$ cat src/rtl/dmem_bridge.sv
// dmem_bridge
//   Bridges the core's level-held load/store port onto a req/ack data memory
//   bus. Each access is captured once, held on the bus until ack, and
//   completed to the core with a one-cycle op_data_valid pulse.
//
//   Optional feature macro: DMEM_TIMEOUT_EN
//     defined   -> ack watchdog; a stuck access is forced to complete after
//                  TIMEOUT_CYCLES REQ cycles, loads return ERR_DATA and
//                  op_bus_error latches until reset.
//     undefined -> REQ waits for ack indefinitely; op_bus_error is tied 0.
//
//   state | meaning
//   ------+-------------------------------------------------------------
//   IDLE  | waiting for ip_data_wr/ip_data_rd; captures the access
//   REQ   | op_mem_req high, address/be/wdata/we held from capture regs
//   RESP  | op_data_valid high for this single cycle, then back to IDLE
module dmem_bridge #(
  parameter int unsigned TIMEOUT_CYCLES = 255,
  parameter logic [31:0] ERR_DATA       = 32'hDEADBEEF
) (
  input  logic        clk,
  input  logic        reset,
  input  logic [31:0] ip_data_addr,
  input  logic        ip_data_wr,
  input  logic        ip_data_rd,
  input  logic [3:0]  ip_data_mask,
  input  logic [31:0] ip_data_from_proc,
  output logic        op_data_valid,
  output logic [31:0] op_data_to_proc,
  output logic        op_mem_req,
  output logic        op_mem_we,
  output logic [31:0] op_mem_addr,
  output logic [3:0]  op_mem_be,
  output logic [31:0] op_mem_wdata,
  input  logic        ip_mem_ack,
  input  logic [31:0] ip_mem_rdata,
  output logic        op_bus_error
);

  typedef enum logic [1:0] {
    ST_IDLE = 2'd0,
    ST_REQ  = 2'd1,
    ST_RESP = 2'd2
  } state_t;

  state_t      state_q, state_d;
  logic [29:0] addr_q, addr_d;
  logic [3:0]  be_q, be_d;
  logic [31:0] wdata_q, wdata_d;
  logic        we_q, we_d;
  logic [31:0] rdata_q, rdata_d;

  // High in the REQ cycle where the watchdog gives up on the bus.
  logic        timeout_hit;

`ifdef DMEM_TIMEOUT_EN
  logic [7:0]  wait_cnt_q, wait_cnt_d;
  logic        err_q, err_d;

  // The limit is reached when this no-ack cycle would bring the count to
  // TIMEOUT_CYCLES; an ack in that same cycle takes precedence.
  assign timeout_hit = (state_q == ST_REQ) && !ip_mem_ack &&
                       (({1'b0, wait_cnt_q} + 9'd1) == 9'(TIMEOUT_CYCLES));

  // Wait counter clears on REQ entry and counts no-ack REQ cycles; error is sticky.
  always_comb begin
    wait_cnt_d = wait_cnt_q;
    err_d      = err_q | timeout_hit;
    if (state_q == ST_IDLE && (ip_data_wr || ip_data_rd)) begin
      wait_cnt_d = 8'd0;
    end else if (state_q == ST_REQ && !ip_mem_ack) begin
      wait_cnt_d = wait_cnt_q + 8'd1;
    end
  end

  // Watchdog registers.
  always_ff @(posedge clk or negedge reset) begin
    if (!reset) begin
      wait_cnt_q <= 8'd0;
      err_q      <= 1'b0;
    end else begin
      wait_cnt_q <= wait_cnt_d;
      err_q      <= err_d;
    end
  end

  assign op_bus_error = err_q;

  logic unused_ok;
  assign unused_ok = ^ip_data_addr[1:0];
`else
  assign timeout_hit  = 1'b0;
  assign op_bus_error = 1'b0;

  // The watchdog limit and the byte offset within the word have no use here.
  logic unused_ok;
  assign unused_ok = ^{ip_data_addr[1:0], 8'(TIMEOUT_CYCLES)};
`endif

  // Next-state and capture logic for the access sequencer.
  always_comb begin
    state_d = state_q;
    addr_d  = addr_q;
    be_d    = be_q;
    wdata_d = wdata_q;
    we_d    = we_q;
    rdata_d = rdata_q;
    case (state_q)
      ST_IDLE: begin
        if (ip_data_wr || ip_data_rd) begin
          addr_d  = ip_data_addr[31:2];
          be_d    = ip_data_mask;
          wdata_d = ip_data_from_proc;
          // A store wins when the core raises both strobes.
          we_d    = ip_data_wr;
          state_d = ST_REQ;
        end
      end
      ST_REQ: begin
        if (ip_mem_ack) begin
          if (!we_q) begin
            rdata_d = ip_mem_rdata;
          end
          state_d = ST_RESP;
        end else if (timeout_hit) begin
          if (!we_q) begin
            rdata_d = ERR_DATA;
          end
          state_d = ST_RESP;
        end
      end
      ST_RESP: begin
        // The core advances on the edge leaving RESP, so IDLE sees a fresh request.
        state_d = ST_IDLE;
      end
      default: begin
        state_d = ST_IDLE;
      end
    endcase
  end

  // State and capture registers; reset abandons any in-flight access.
  always_ff @(posedge clk or negedge reset) begin
    if (!reset) begin
      state_q <= ST_IDLE;
      addr_q  <= 30'd0;
      be_q    <= 4'd0;
      wdata_q <= 32'd0;
      we_q    <= 1'b0;
      rdata_q <= 32'd0;
    end else begin
      state_q <= state_d;
      addr_q  <= addr_d;
      be_q    <= be_d;
      wdata_q <= wdata_d;
      we_q    <= we_d;
      rdata_q <= rdata_d;
    end
  end

  assign op_mem_req      = (state_q == ST_REQ);
  assign op_data_valid   = (state_q == ST_RESP);
  assign op_mem_addr     = {addr_q, 2'b00};
  assign op_mem_be       = be_q;
  assign op_mem_wdata    = wdata_q;
  assign op_mem_we       = we_q;
  assign op_data_to_proc = rdata_q;

endmodule

$ cat config.mk
export PLATFORM = ihp-sg13g2
export DESIGN_NAME = dmem_bridge
export DESIGN_NICKNAME = d
export VERILOG_FILES = /design/src/rtl/dmem_bridge.sv
export SDC_FILE = /design/constraint.sdc
export NUM_CORES = 1
export LEC_CHECK = 0
export BUFFER_PORTS_ARGS = -buffer_cell sg13g2_buf_2
export CORE_AREA = 18 18 104 191
export CTS_BUF_LIST = sg13g2_buf_4 sg13g2_buf_8 sg13g2_buf_16
export CTS_CLUSTER_SIZE = 6
export DETAILED_ROUTE_END_ITERATION = 6
export DIE_AREA = 0 0 122 209
export PLACE_DENSITY = 0.85
export SLEW_MARGIN = 10
export SYNTH_ARGS = -nofsm -noshare
export SYNTH_HDL_FRONTEND = slang
export SYNTH_SLANG_ARGS = --single-unit
$ cat constraint.sdc
create_clock -name clk -period 1.7 [get_ports clk]
set_clock_uncertainty 0.1 [all_clocks]
set_input_delay 0.255 -clock clk [delete_from_list [all_inputs] [get_ports clk]]
set_output_delay 0.255 -clock clk [all_outputs]
set_load 0.03 [all_outputs]
==> results.sh, run 1 <==
export IMPL_postSynthCellCount=227
export IMPL_hpwl_mm=13.6
export IMPL_htree_levels=4
export IMPL_antenna_left=0
export IMPL_cts_setup_buffers=0
export IMPL_worstSetupPathType="flop to flop"
export IMPL_setup_violations=0
export IMPL_min_period_over_period_pct=84.0
export IMPL_antennaDiodeCount=0
export IMPL_yosys_area_top_type_share_pct=69.5
export IMPL_drt_first_pass_iters=4
export IMPL_tightest_slew_ps=240
export IMPL_cts_buffer_depth=2
export IMPL_slowest_stage="nor2b_2"
export IMPL_syn_to_final_growth_pct=38.1
export IMPL_ys_flop_type="dfrbpq_1"
export IMPL_drc=0
export IMPL_synth_most_common_cell="dfrbpq_1"
export IMPL_wl_per_cell_um=33.7
export IMPL_ys_seq_area_share_pct=69.5
export IMPL_stdcell_count=483
export IMPL_critPathMaxStageDelay_ps=230
export IMPL_grt_first_pass_wirelength_mm=23.4
export IMPL_p_seq_share_pct=49.2
export IMPL_synthTopCellsByCount="dfrbpq_1, mux2_1, buf_8"
export IMPL_cp_cell_sequence="nor2_2 -> nor2b_2 -> buf_1 -> buf_1 -> mux2_1"
export IMPL_switching_power_mw=2.91
export IMPL_root_buffer="buf_8"
export IMPL_startpoint_type="flop"
export IMPL_fmax_ghz=0.700
export IMPL_fanout_violations=1
export IMPL_grt_overflow_total=0
export IMPL_grt_use_metal3_pct=10.9
export IMPL_synth_area_leaders="dfrbpq_1, mux2_1, buf_8, nor2b_2, buf_1"
export IMPL_drive_above_1_share_pct=47.4
export IMPL_die_x_um=122
export IMPL_syn_area_um2=7110
export IMPL_cts_repair_resized=0
export IMPL_hp_class="input port to flop"
export IMPL_initial_core_util_pct=49.0
export IMPL_timing_final_max_slew_violations=0
export IMPL_grt_max_degree=17
export IMPL_gp_congestion=0.592
export IMPL_gr_usage_metal2_pct=25.3
export IMPL_yosysUniqueCellTypes=16
export IMPL_clkPwrFrac_pct=20.0
export IMPL_wl_metal2_mm=10.3
export IMPL_fin_nets=579
export IMPL_clk_latency_ps=290
export IMPL_grt_pass1_vias=2813
export IMPL_internal_power_mw=7.60
export IMPL_routed_wl_mm=16.3
export IMPL_synth_area_per_cell_um2=31.3
export IMPL_portBuffers=203
export IMPL_cts_tree="done"
export IMPL_route_metal3_wl_mm=5.86
export IMPL_period_minus_slack_ps=1430
export IMPL_synth_seq_cells=101
export IMPL_finish_utilization_pct=67.6
export IMPL_first_iter_violations=152
export IMPL_fin_setup_tns_ps=0
export IMPL_final_cell_area_um2=9830
export IMPL_crit_path_end_kind="flop"
export IMPL_p_per_area_nw_per_um2=1070
export IMPL_ys_warn_count=1
export IMPL_leakage_nw=387
export IMPL_rsz0062_at_grt="no"
export IMPL_placed_area_um2=9000
export IMPL_ir_drop_v=0.00675
export IMPL_gr_max_usage_layer="Metal2"
export IMPL_required_ps=1770
export IMPL_crit_top_cell="buf_1"
export IMPL_vias=2681
export IMPL_wl_metal4_um=131
export IMPL_fp_row_count=45
export IMPL_cts_buffers=17
export IMPL_synth_top_area_cell="dfrbpq_1"
export IMPL_grt_usage_pct=8.76
export IMPL_tap_cells=0
export IMPL_status="complete, but fails checks"
export IMPL_swShare_pct=27.7
export IMPL_crit_fanout=6
export IMPL_dieArea_um2=25500
export IMPL_cts_num_sinks=101
export IMPL_die_h_um=209
export IMPL_comb_power_share_pct=30.7
export IMPL_use_metal4_pct=0
export IMPL_ios=209
export IMPL_power_mw=10.5
export IMPL_path_clk_slew_ps=30
export IMPL_antenna_found_initial=0
export IMPL_core_um2=14500
export IMPL_max_slew_margin_pct=90.4
export IMPL_vias_per_cell=5.55
export IMPL_maxCapViolCount=0
export IMPL_dp_cells=454
export IMPL_failed_checks="max-fanout violations"
export IMPL_hold_viol=0
export IMPL_critPathArrivalTime_ps=1500
metrics by stage:
stage | setup WS [ps] | hold slack [ps]
CTS | 273 | 3.59
floorplan | 580 | 184
global route | 183 | 15.3
global placement | 331 | 198
detailed placement | 307 | 204
finish | 272 | 48.7
state kept, by name, summed over array words and instances, names as in the netlist:
name	cells
op_mem_be	4
addr_q	30
op_data_to_proc	32
state_q	2
op_mem_we	1
op_mem_wdata	32
final cells by class:
cell class                      instances  area, µm²
Clock buffer                           17        749
Inverter                                1       5.44
Fill cell                             618       4710
Timing Repair Buffer                  240       2140
Multi-Input combinational cell        110       1900
Tie cell                                3       21.8
Clock inverter                         11       59.9
Sequential cell                       101       4950
critical path, delay by kind of cell, from the launching register on:
kind          cells  cell delay (ps)
flops             1              220
buf+inv           2              430
simple gates      2              330
mux               1              220
power groups by stage:
stage	Clock [mW]	Combinational, mW	Sequential [mW]
after floorplan	0	0.996	6.18
after global placement	0	3.18	5.16
after detailed placement	0	3.23	5.20
after CTS	2.14	3.25	5.19
after global routing	2.23	3.38	5.27
final	2.11	3.23	5.17
layer usage:
layer   vias up  share of wire, %
Metal5        -             0.037
Metal4        2              0.80
Metal1     1392                 -
Metal2     1253                63
Metal3       34                36
logic make-up after synthesis:
kind of cell,Yosys count,share of synthesized area [%]
AOI/OAI and AO/OA,2,0.306
DFF,101,69.5
and+or+nand+nor,10,1.43
muxes,98,25.0
other,1,0.102
buffers and inverters,15,3.62
repair_timing:
action | in CTS | in global routing
hold buffers | 0 | 1
endpoints found under the hold margin | 0 | 1
endpoints found under the setup margin | 0 | 0
cell usage in the layout, fill, tap and decap left out, drive strengths merged:
cell type / n
and2: 2
mux2: 98
inv: 12
a21oi: 1
nor2: 2
dfrbpq: 101
a21o: 1
and3: 1
dlygate4sd3: 1
tielo: 3
nor3: 2
buf: 256
nor2b: 3
path summary, 6_finish.rpt:
kind	from	to	slack, ps	cells past startpoint
setup / recovery	state_q[0]	op_mem_be[2]	270	5
hold / removal	ip_data_addr[4]	addr_q[2]	50	2
setup reg to reg	state_q[0]	op_mem_be[2]	270	5
hold reg to reg	op_mem_wdata[4]	op_mem_wdata[4]	210	1
max in group asynchronous	reset	op_data_to_proc[26]	920	3
min in group asynchronous	reset	op_mem_wdata[28]	230	2
Note: power is estimated with default switching activity, not from simulation.
==> run 2, diff against run 1 <==
--- a/config.mk
+++ b/config.mk
@@ -5,13 +5,14 @@
 export SDC_FILE = /design/constraint.sdc
 export NUM_CORES = 1
 export LEC_CHECK = 0
+export ABC_AREA = 1
 export BUFFER_PORTS_ARGS = -buffer_cell sg13g2_buf_2
-export CORE_AREA = 18 18 104 191
+export CORE_AREA = 18 18 109 201
 export CTS_BUF_LIST = sg13g2_buf_4 sg13g2_buf_8 sg13g2_buf_16
 export CTS_CLUSTER_SIZE = 6
 export DETAILED_ROUTE_END_ITERATION = 6
-export DIE_AREA = 0 0 122 209
-export PLACE_DENSITY = 0.85
+export DIE_AREA = 0 0 127 219
+export PLACE_DENSITY = 0.8
 export SLEW_MARGIN = 10
 export SYNTH_ARGS = -nofsm -noshare
 export SYNTH_HDL_FRONTEND = slang
==> constraint.sdc (replaced) <==
create_clock -name clk -period 1.4 [get_ports clk]
set_clock_uncertainty 0.1 [all_clocks]
set_input_delay 0.21 -clock clk [delete_from_list [all_inputs] [get_ports clk]]
set_output_delay 0.21 -clock clk [all_outputs]
set_load 0.03 [all_outputs]
==> run 2 against run 1 <==
  * Critical path depth is 4 higher
  * The flow still finishes with violations (max-fanout violations)
  * Sequential cell count stayed put
  * Critical path type is now input port to flop
  * Via count is 65% higher
  * Largest power group unchanged
  * Sequential share of layout area is 9.4 points lower
  * First-iteration DRC count is 76% higher
  * Cell area is 23% higher
==> results.sh, run 2 <==
export IMPL_portBuffers=203
export IMPL_grt_max_degree=17
export IMPL_initial_core_util_pct=46.4
export IMPL_syn_area_um2=7640
export IMPL_syn_to_final_growth_pct=58.0
export IMPL_crit_top_cell="nand2_1"
export IMPL_path_clk_slew_ps=30
export IMPL_fmax_ghz=0.764
export IMPL_fillers=690
export IMPL_core_um2=16500
export IMPL_drive_above_1_share_pct=29.0
export IMPL_clk_latency_ps=290
export IMPL_ys_seq_area_share_pct=64.7
export IMPL_critPathTopFamily="buffers and inverters"
export IMPL_fin_setup_tns_ps=0
export IMPL_ys_flop_type="dfrbpq_1"
export IMPL_timing_final_max_slew_violations=0
export IMPL_cts_buffer_depth=2
export IMPL_hold_depth=3
export IMPL_grt_use_metal3_pct=17.9
export IMPL_p_per_area_nw_per_um2=1100
export IMPL_hp_class="input port to flop"
export IMPL_antenna_found_initial=0
export IMPL_startpoint_type="input port"
export IMPL_period_minus_slack_ps=1310
export IMPL_failed_checks="max-fanout violations"
export IMPL_vias=4412
export IMPL_synth_seq_cells=101
export IMPL_gr_max_usage_layer="Metal2"
export IMPL_cp_cell_sequence="dlygate4sd3_1 -> buf_2 -> inv_1 -> nand2_1 -> nand2_2 -> buf_2 -> buf_1 -> nand2_1 -> nand2_1"
export IMPL_slowest_stage="dlygate4sd3_1"
export IMPL_max_slew_margin_pct=91.0
export IMPL_leakage_nw=393
export IMPL_yosys_area_top_type_share_pct=64.7
export IMPL_fin_nets=903
export IMPL_worstSetupPathType="input port to flop"
export IMPL_finish_utilization_pct=73.4
export IMPL_gr_usage_metal2_pct=26.9
export IMPL_gp_congestion=0.587
export IMPL_final_cell_area_um2=12100
export IMPL_grt_usage_pct=11.2
export IMPL_die_x_um=127
export IMPL_multi_input_area_um2=2420
export IMPL_dieArea_um2=27800
export IMPL_critPathMaxStageDelay_ps=360
export IMPL_final_cell_mix="buf_2, nand2_1, dfrbpq_1, nand3_1, dlygate4sd3_1"
export IMPL_cp_num_cells=9
export IMPL_routed_wl_mm=22.5
export IMPL_ios=209
export IMPL_use_metal4_pct=0.970
export IMPL_grt_first_pass_wirelength_mm=33.9
export IMPL_cts_num_sinks=101
export IMPL_vias_per_cell=5.47
export IMPL_synth_most_common_cell="nand2_1"
export IMPL_tap_cells=0
export IMPL_root_buffer="buf_8"
export IMPL_antenna_left=0
export IMPL_synthTopCellsByCount="nand2_1, dfrbpq_1, nand3_1"
export IMPL_synth_area_leaders="dfrbpq_1, nand2_1, nand3_1, buf_1, buf_2"
export IMPL_setup_violations=0
export IMPL_postSynthCellCount=446
export IMPL_tightest_slew_ps=226
export IMPL_switching_power_mw=4.23
export IMPL_htree_levels=4
export IMPL_crit_path_end_kind="flop"
export IMPL_required_ps=1470
export IMPL_rsz0062_at_grt="no"
export IMPL_dp_cells=689
export IMPL_swShare_pct=31.9
export IMPL_critPathArrivalTime_ps=1380
export IMPL_wl_per_cell_um=27.9
export IMPL_drc=0
export IMPL_drt_first_pass_iters=4
export IMPL_path_buf_inv=5
export IMPL_grt_overflow_total=0
export IMPL_p_seq_share_pct=47.1
export IMPL_crit_fanout=8
export IMPL_cts_tree="done"
export IMPL_placed_area_um2=9790
export IMPL_hold_viol=0
export IMPL_clkPwrFrac_pct=19.5
export IMPL_die_h_um=219
export IMPL_fanout_violations=1
export IMPL_hold_worst_slack_ps=8.69
export IMPL_synth_area_per_cell_um2=17.1
export IMPL_antennaDiodeCount=0
export IMPL_ys_warn_count=1
export IMPL_status="complete, but fails checks"
export IMPL_yosysUniqueCellTypes=10
export IMPL_maxCapViolCount=0
export IMPL_ir_drop_v=0.0119
export IMPL_synth_top_area_cell="dfrbpq_1"
export IMPL_comb_power_share_pct=33.4
export IMPL_layout_commonest_cell="buf_2"
export IMPL_stdcell_count=807
export IMPL_worstRegToRegCells=6
export IMPL_grt_pass1_vias=4562
export IMPL_seqCellArea_um2=4950
export IMPL_cts_buffers=17
export IMPL_fp_row_count=48
export IMPL_min_period_over_period_pct=93.5
export IMPL_hpwl_mm=14.8
export IMPL_internal_power_mw=9.05
export IMPL_first_iter_violations=268
[run 2: cell count changes after synthesis, moves of 2 or more]
cell,change
nand2_1,+204
mux2_1,-98
nand3_1,+98
buf_1,+26
buf_8,-9
inv_1,+3
and2_1,-2
buf_2,+2
nor2_2,+2
nor2b_2,-2
[run 2: area by class of cell]
cell class / count / area share [%]
Sequential cell: 101 / 41.0
Timing Repair Buffer: 364 / 31.9
Multi-Input combinational cell: 307 / 20.1
Clock buffer: 17 / 6.21
Clock inverter: 11 / 0.496
Inverter: 4 / 0.180
Tie cell: 3 / 0.180
[run 2: metal layers]
layer	vias to the layer above	routed length, µm	part of all wire (%)
Metal3	144	10600	47
Metal2	2038	10900	49
Metal5	-	7	0.031
Metal4	2	967	4.3
Metal1	2228	-	-
[run 2: per-stage QoR]
step | setup slack [ps] | power, mW
after global placement | 164 | 10.3
after floorplan | 445 | 8.64
final | 91.2 | 13.3
after detailed placement | 109 | 10.4
after global routing | 21.7 | 13.9
after CTS | 40.5 | 13.2
[run 2: repair_timing]
action | CTS | global route
hold buffers | 88 | 2
endpoints found under the setup margin | 0 | 39
resized for setup | 0 | 5
setup buffers | 0 | 0
hold endpoints to repair | 88 | 2
[run 2: final timing paths]
kind,endpoint,slack [ps],from
setup reg to reg,op_mem_wdata[24],110,state_q[1]
max in group asynchronous,op_mem_wdata[24],700,reset
hold reg to reg,addr_q[7],180,addr_q[7]
setup / recovery,op_mem_wdata[11],90,ip_data_wr
hold / removal,op_data_to_proc[7],9,ip_mem_rdata[7]
min in group asynchronous,op_mem_wdata[8],50,reset
[run 2: tightest hold or removal path: cells and delay by family]
family / cells / cell delay (ps)
and+or+nand+nor: 2 / 90
buffers and inverters: 1 / 60
[run 2: cell families (layout without fill, tap and decap cells)]
| logic type | Yosys count | count (layout) | synth area share (%) |
|---|---|---|---|
| flops | 101 | 101 | 64.7 |
| other cells | 1 | 3 | 0.0949 |
| buf+inv | 37 | 396 | 3.51 |
| simple gates | 307 | 307 | 31.7 |
[run 2: power groups by stage]
stage / Combinational (mW) / Clock, mW / Sequential (mW)
2_1_floorplan: 1.24 / 0 / 7.40
3_5_place_dp: 4.17 / 0 / 6.26
5_1_grt: 4.78 / 2.72 / 6.36
6_report: 4.44 / 2.59 / 6.26
4_1_cts: 4.32 / 2.61 / 6.24
3_3_place_gp: 4.09 / 0 / 6.23
==> run 3, diff against run 2 <==
==> config.mk (replaced) <==
export PLATFORM = ihp-sg13g2
export DESIGN_NAME = dmem_bridge
export DESIGN_NICKNAME = d
export VERILOG_FILES = /design/src/rtl/dmem_bridge.sv
export SDC_FILE = /design/constraint.sdc
export NUM_CORES = 1
export LEC_CHECK = 0
export CORE_AREA = 18 18 104 191
export CTS_BUF_LIST = sg13g2_buf_4 sg13g2_buf_8 sg13g2_buf_16
export CTS_CLUSTER_SIZE = 6
export DETAILED_ROUTE_END_ITERATION = 6
export DIE_AREA = 0 0 122 209
export DONT_BUFFER_PORTS = 1
export PLACE_DENSITY = 0.68
export SLEW_MARGIN = 10
export SYNTH_ARGS = -nofsm -noshare
export SYNTH_HDL_FRONTEND = slang
export SYNTH_SLANG_ARGS = --single-unit
==> constraint.sdc (replaced) <==
create_clock -name clk -period 1.5 [get_ports clk]
set_clock_uncertainty 0.1 [all_clocks]
set_input_delay 0.225 -clock clk [delete_from_list [all_inputs] [get_ports clk]]
set_output_delay 0.225 -clock clk [all_outputs]
set_load 0.03 [all_outputs]
==> run 3 against run 2 <==
  * Worst setup slack improved by 61 ps
  * The run ends with negative hold slack, max-fanout violations unresolved
  * Sequential share of layout area rose by 10 points
  * Critical endpoint is now op_mem_wdata[2]
  * Sequential power rose by 17%
  * First-iteration DRC count fell by 55%
  * Combinational power fell by 68%
  * Die area fell by 8.3%
  * Clock-buffer cell count did not move
  * Routed wire length fell by 28%
  * Global-route usage fell by 2.7 points
  * Via count fell by 46%
==> results.sh, run 3 (synthesis gave the netlist of run 1 again) <==
export IMPL_status="complete, but fails checks"
export IMPL_failed_checks="negative hold slack, max-fanout violations"
export IMPL_critPathArrivalTime_ps=1410
export IMPL_hold_viol=57
export IMPL_grt_overflow_total=0
export IMPL_grt_max_degree=66
export IMPL_worst_slack_ps=152
export IMPL_grt_pass1_vias=2504
export IMPL_worstSetupPathType="flop to flop"
export IMPL_min_period_over_period_pct=89.9
export IMPL_placed_area_um2=7050
export IMPL_p_seq_share_pct=65.7
export IMPL_period_minus_slack_ps=1350
export IMPL_cts_num_sinks=101
export IMPL_cts_tree="done"
export IMPL_drt_first_pass_iters=4
export IMPL_comb_power_share_pct=12.9
export IMPL_die_x_um=122
export IMPL_drc=0
export IMPL_startpoint_type="flop"
export IMPL_fmax_ghz=0.742
export IMPL_layout_commonest_cell="dlygate4sd3_1"
export IMPL_path_clk_slew_ps=30
export IMPL_crit_path_end_kind="flop"
export IMPL_htree_levels=4
export IMPL_ir_drop_v=0.0105
export IMPL_internal_power_mw=8.06
export IMPL_tap_cells=0
export IMPL_core_um2=14500
export IMPL_cts_buffer_depth=2
export IMPL_antenna_left=0
export IMPL_portBuffers=0
export IMPL_fin_nets=469
export IMPL_required_ps=1570
export IMPL_fanout_violations=1
export IMPL_ios=209
export IMPL_gp_congestion=0.562
export IMPL_hold_worst_slack_ps=-41.2
export IMPL_clk_latency_ps=300
export IMPL_first_iter_violations=121
export IMPL_fin_setup_tns_ps=0
export IMPL_die_h_um=209
export IMPL_final_cell_area_um2=9620
export IMPL_setup_violations=0
export IMPL_fp_row_count=45
export IMPL_initial_core_util_pct=49.0
export IMPL_grt_usage_pct=8.55
export IMPL_hp_class="input port to asynchronous set/reset pin"
export IMPL_drive_above_1_share_pct=6.70
export IMPL_dieArea_um2=25500
export IMPL_vias_per_cell=6.33
export IMPL_p_per_area_nw_per_um2=1160
export IMPL_root_buffer="buf_8"
export IMPL_crit_fanout=8
export IMPL_finish_utilization_pct=66.2
export IMPL_wl_per_cell_um=43.5
export IMPL_tightest_slew_ps=291
export IMPL_cts_buffers=17
export IMPL_routed_wl_mm=16.2
export IMPL_swShare_pct=27.8
export IMPL_cts_repair_resized=0
export IMPL_syn_to_final_growth_pct=35.2
export IMPL_grt_first_pass_wirelength_mm=22.9
export IMPL_final_cell_mix="dlygate4sd3_1, dfrbpq_1, mux2_1, buf_1, buf_16"
export IMPL_antenna_found_initial=0
export IMPL_vias=2361
export IMPL_timing_final_max_slew_violations=0
export IMPL_maxCapViolCount=0
export IMPL_place_worst_setup_slack_ps=227
export IMPL_rsz0062_at_grt="no"
export IMPL_switching_power_mw=3.10
export IMPL_max_slew_margin_pct=88.4
export IMPL_antennaDiodeCount=0
export IMPL_clkPwrFrac_pct=21.4
export IMPL_leakage_nw=421
export IMPL_hpwl_mm=10.9
run 3: cell types whose count changed in the layout (fill, tap and decap cells not counted), sizes merged, moves of 3 or more:
cell	before	now
buf	291	42
nand3	98	0
inv	15	12
mux2	0	98
dlygate4sd3	90	105
nand2	204	0
run 3: what timing repair did:
action / CTS / global route
endpoints found under the setup margin: 0 / 0
hold endpoints to repair: 138 / 5
setup buffers: 0 / 0
hold buffers: 101 / 4
run 3: per-stage QoR:
stage,power [mW],hold WS [ps],std cells
after floorplan,8.14,184,229
after global placement,8.53,193,232
after detailed placement,8.58,207,234
after CTS,11.2,-39.7,363
after global routing,11.5,83.3,373
final,11.2,-41.2,373
run 3: critical path, stage by stage (launching register included):
cell and delay [ps]:
dfrbpq_1 220, nor2_2 100, nor2b_2 170, buf_2 170, buf_1 230, mux2_1 220
run 3: worst paths after layout:
check | start | end | slack [ps] | cells past startpoint
min in group clk | ip_mem_ack | op_data_to_proc[24] | 180 | 3
max in group asynchronous | reset | addr_q[17] | 260 | 4
worst max register to register | state_q[0] | op_mem_wdata[2] | 150 | 5
worst min-delay path | reset | op_mem_wdata[9] | -40 | 0
worst max-delay path | state_q[0] | op_mem_wdata[2] | 150 | 5
worst min register to register | state_q[1] | state_q[0] | 220 | 1
run 3: cell type report:
class	instances	area [µm²]
flip-flops and latches	101	4950
fillers	553	4910
repair buffers	130	1930
multi-input cells	110	1900
clock buffers	17	749
clock inverters	11	59.9
tie cells	3	21.8
inverters	1	5.44
run 3: power by group through the flow:
| stage | registers (mW) | clock network [mW] | logic (mW) |
|---|---|---|---|
| after floorplan | 7.01 | 0 | 1.13 |
| after CTS | 7.36 | 2.43 | 1.41 |
| final | 7.34 | 2.39 | 1.44 |
| after global routing | 7.47 | 2.52 | 1.54 |
| after detailed placement | 7.37 | 0 | 1.21 |
| after global placement | 7.37 | 0 | 1.16 |
run 3: layer usage:
metal / wire [µm] / vias to the layer above / track usage (%)
Metal1: - / 1161 / -
Metal2: 9400 / 1169 / 23.2
Metal3: 6660 / 31 / 11.9
Metal4: 172 / 0 / 0
Metal5: 0 / - / 0
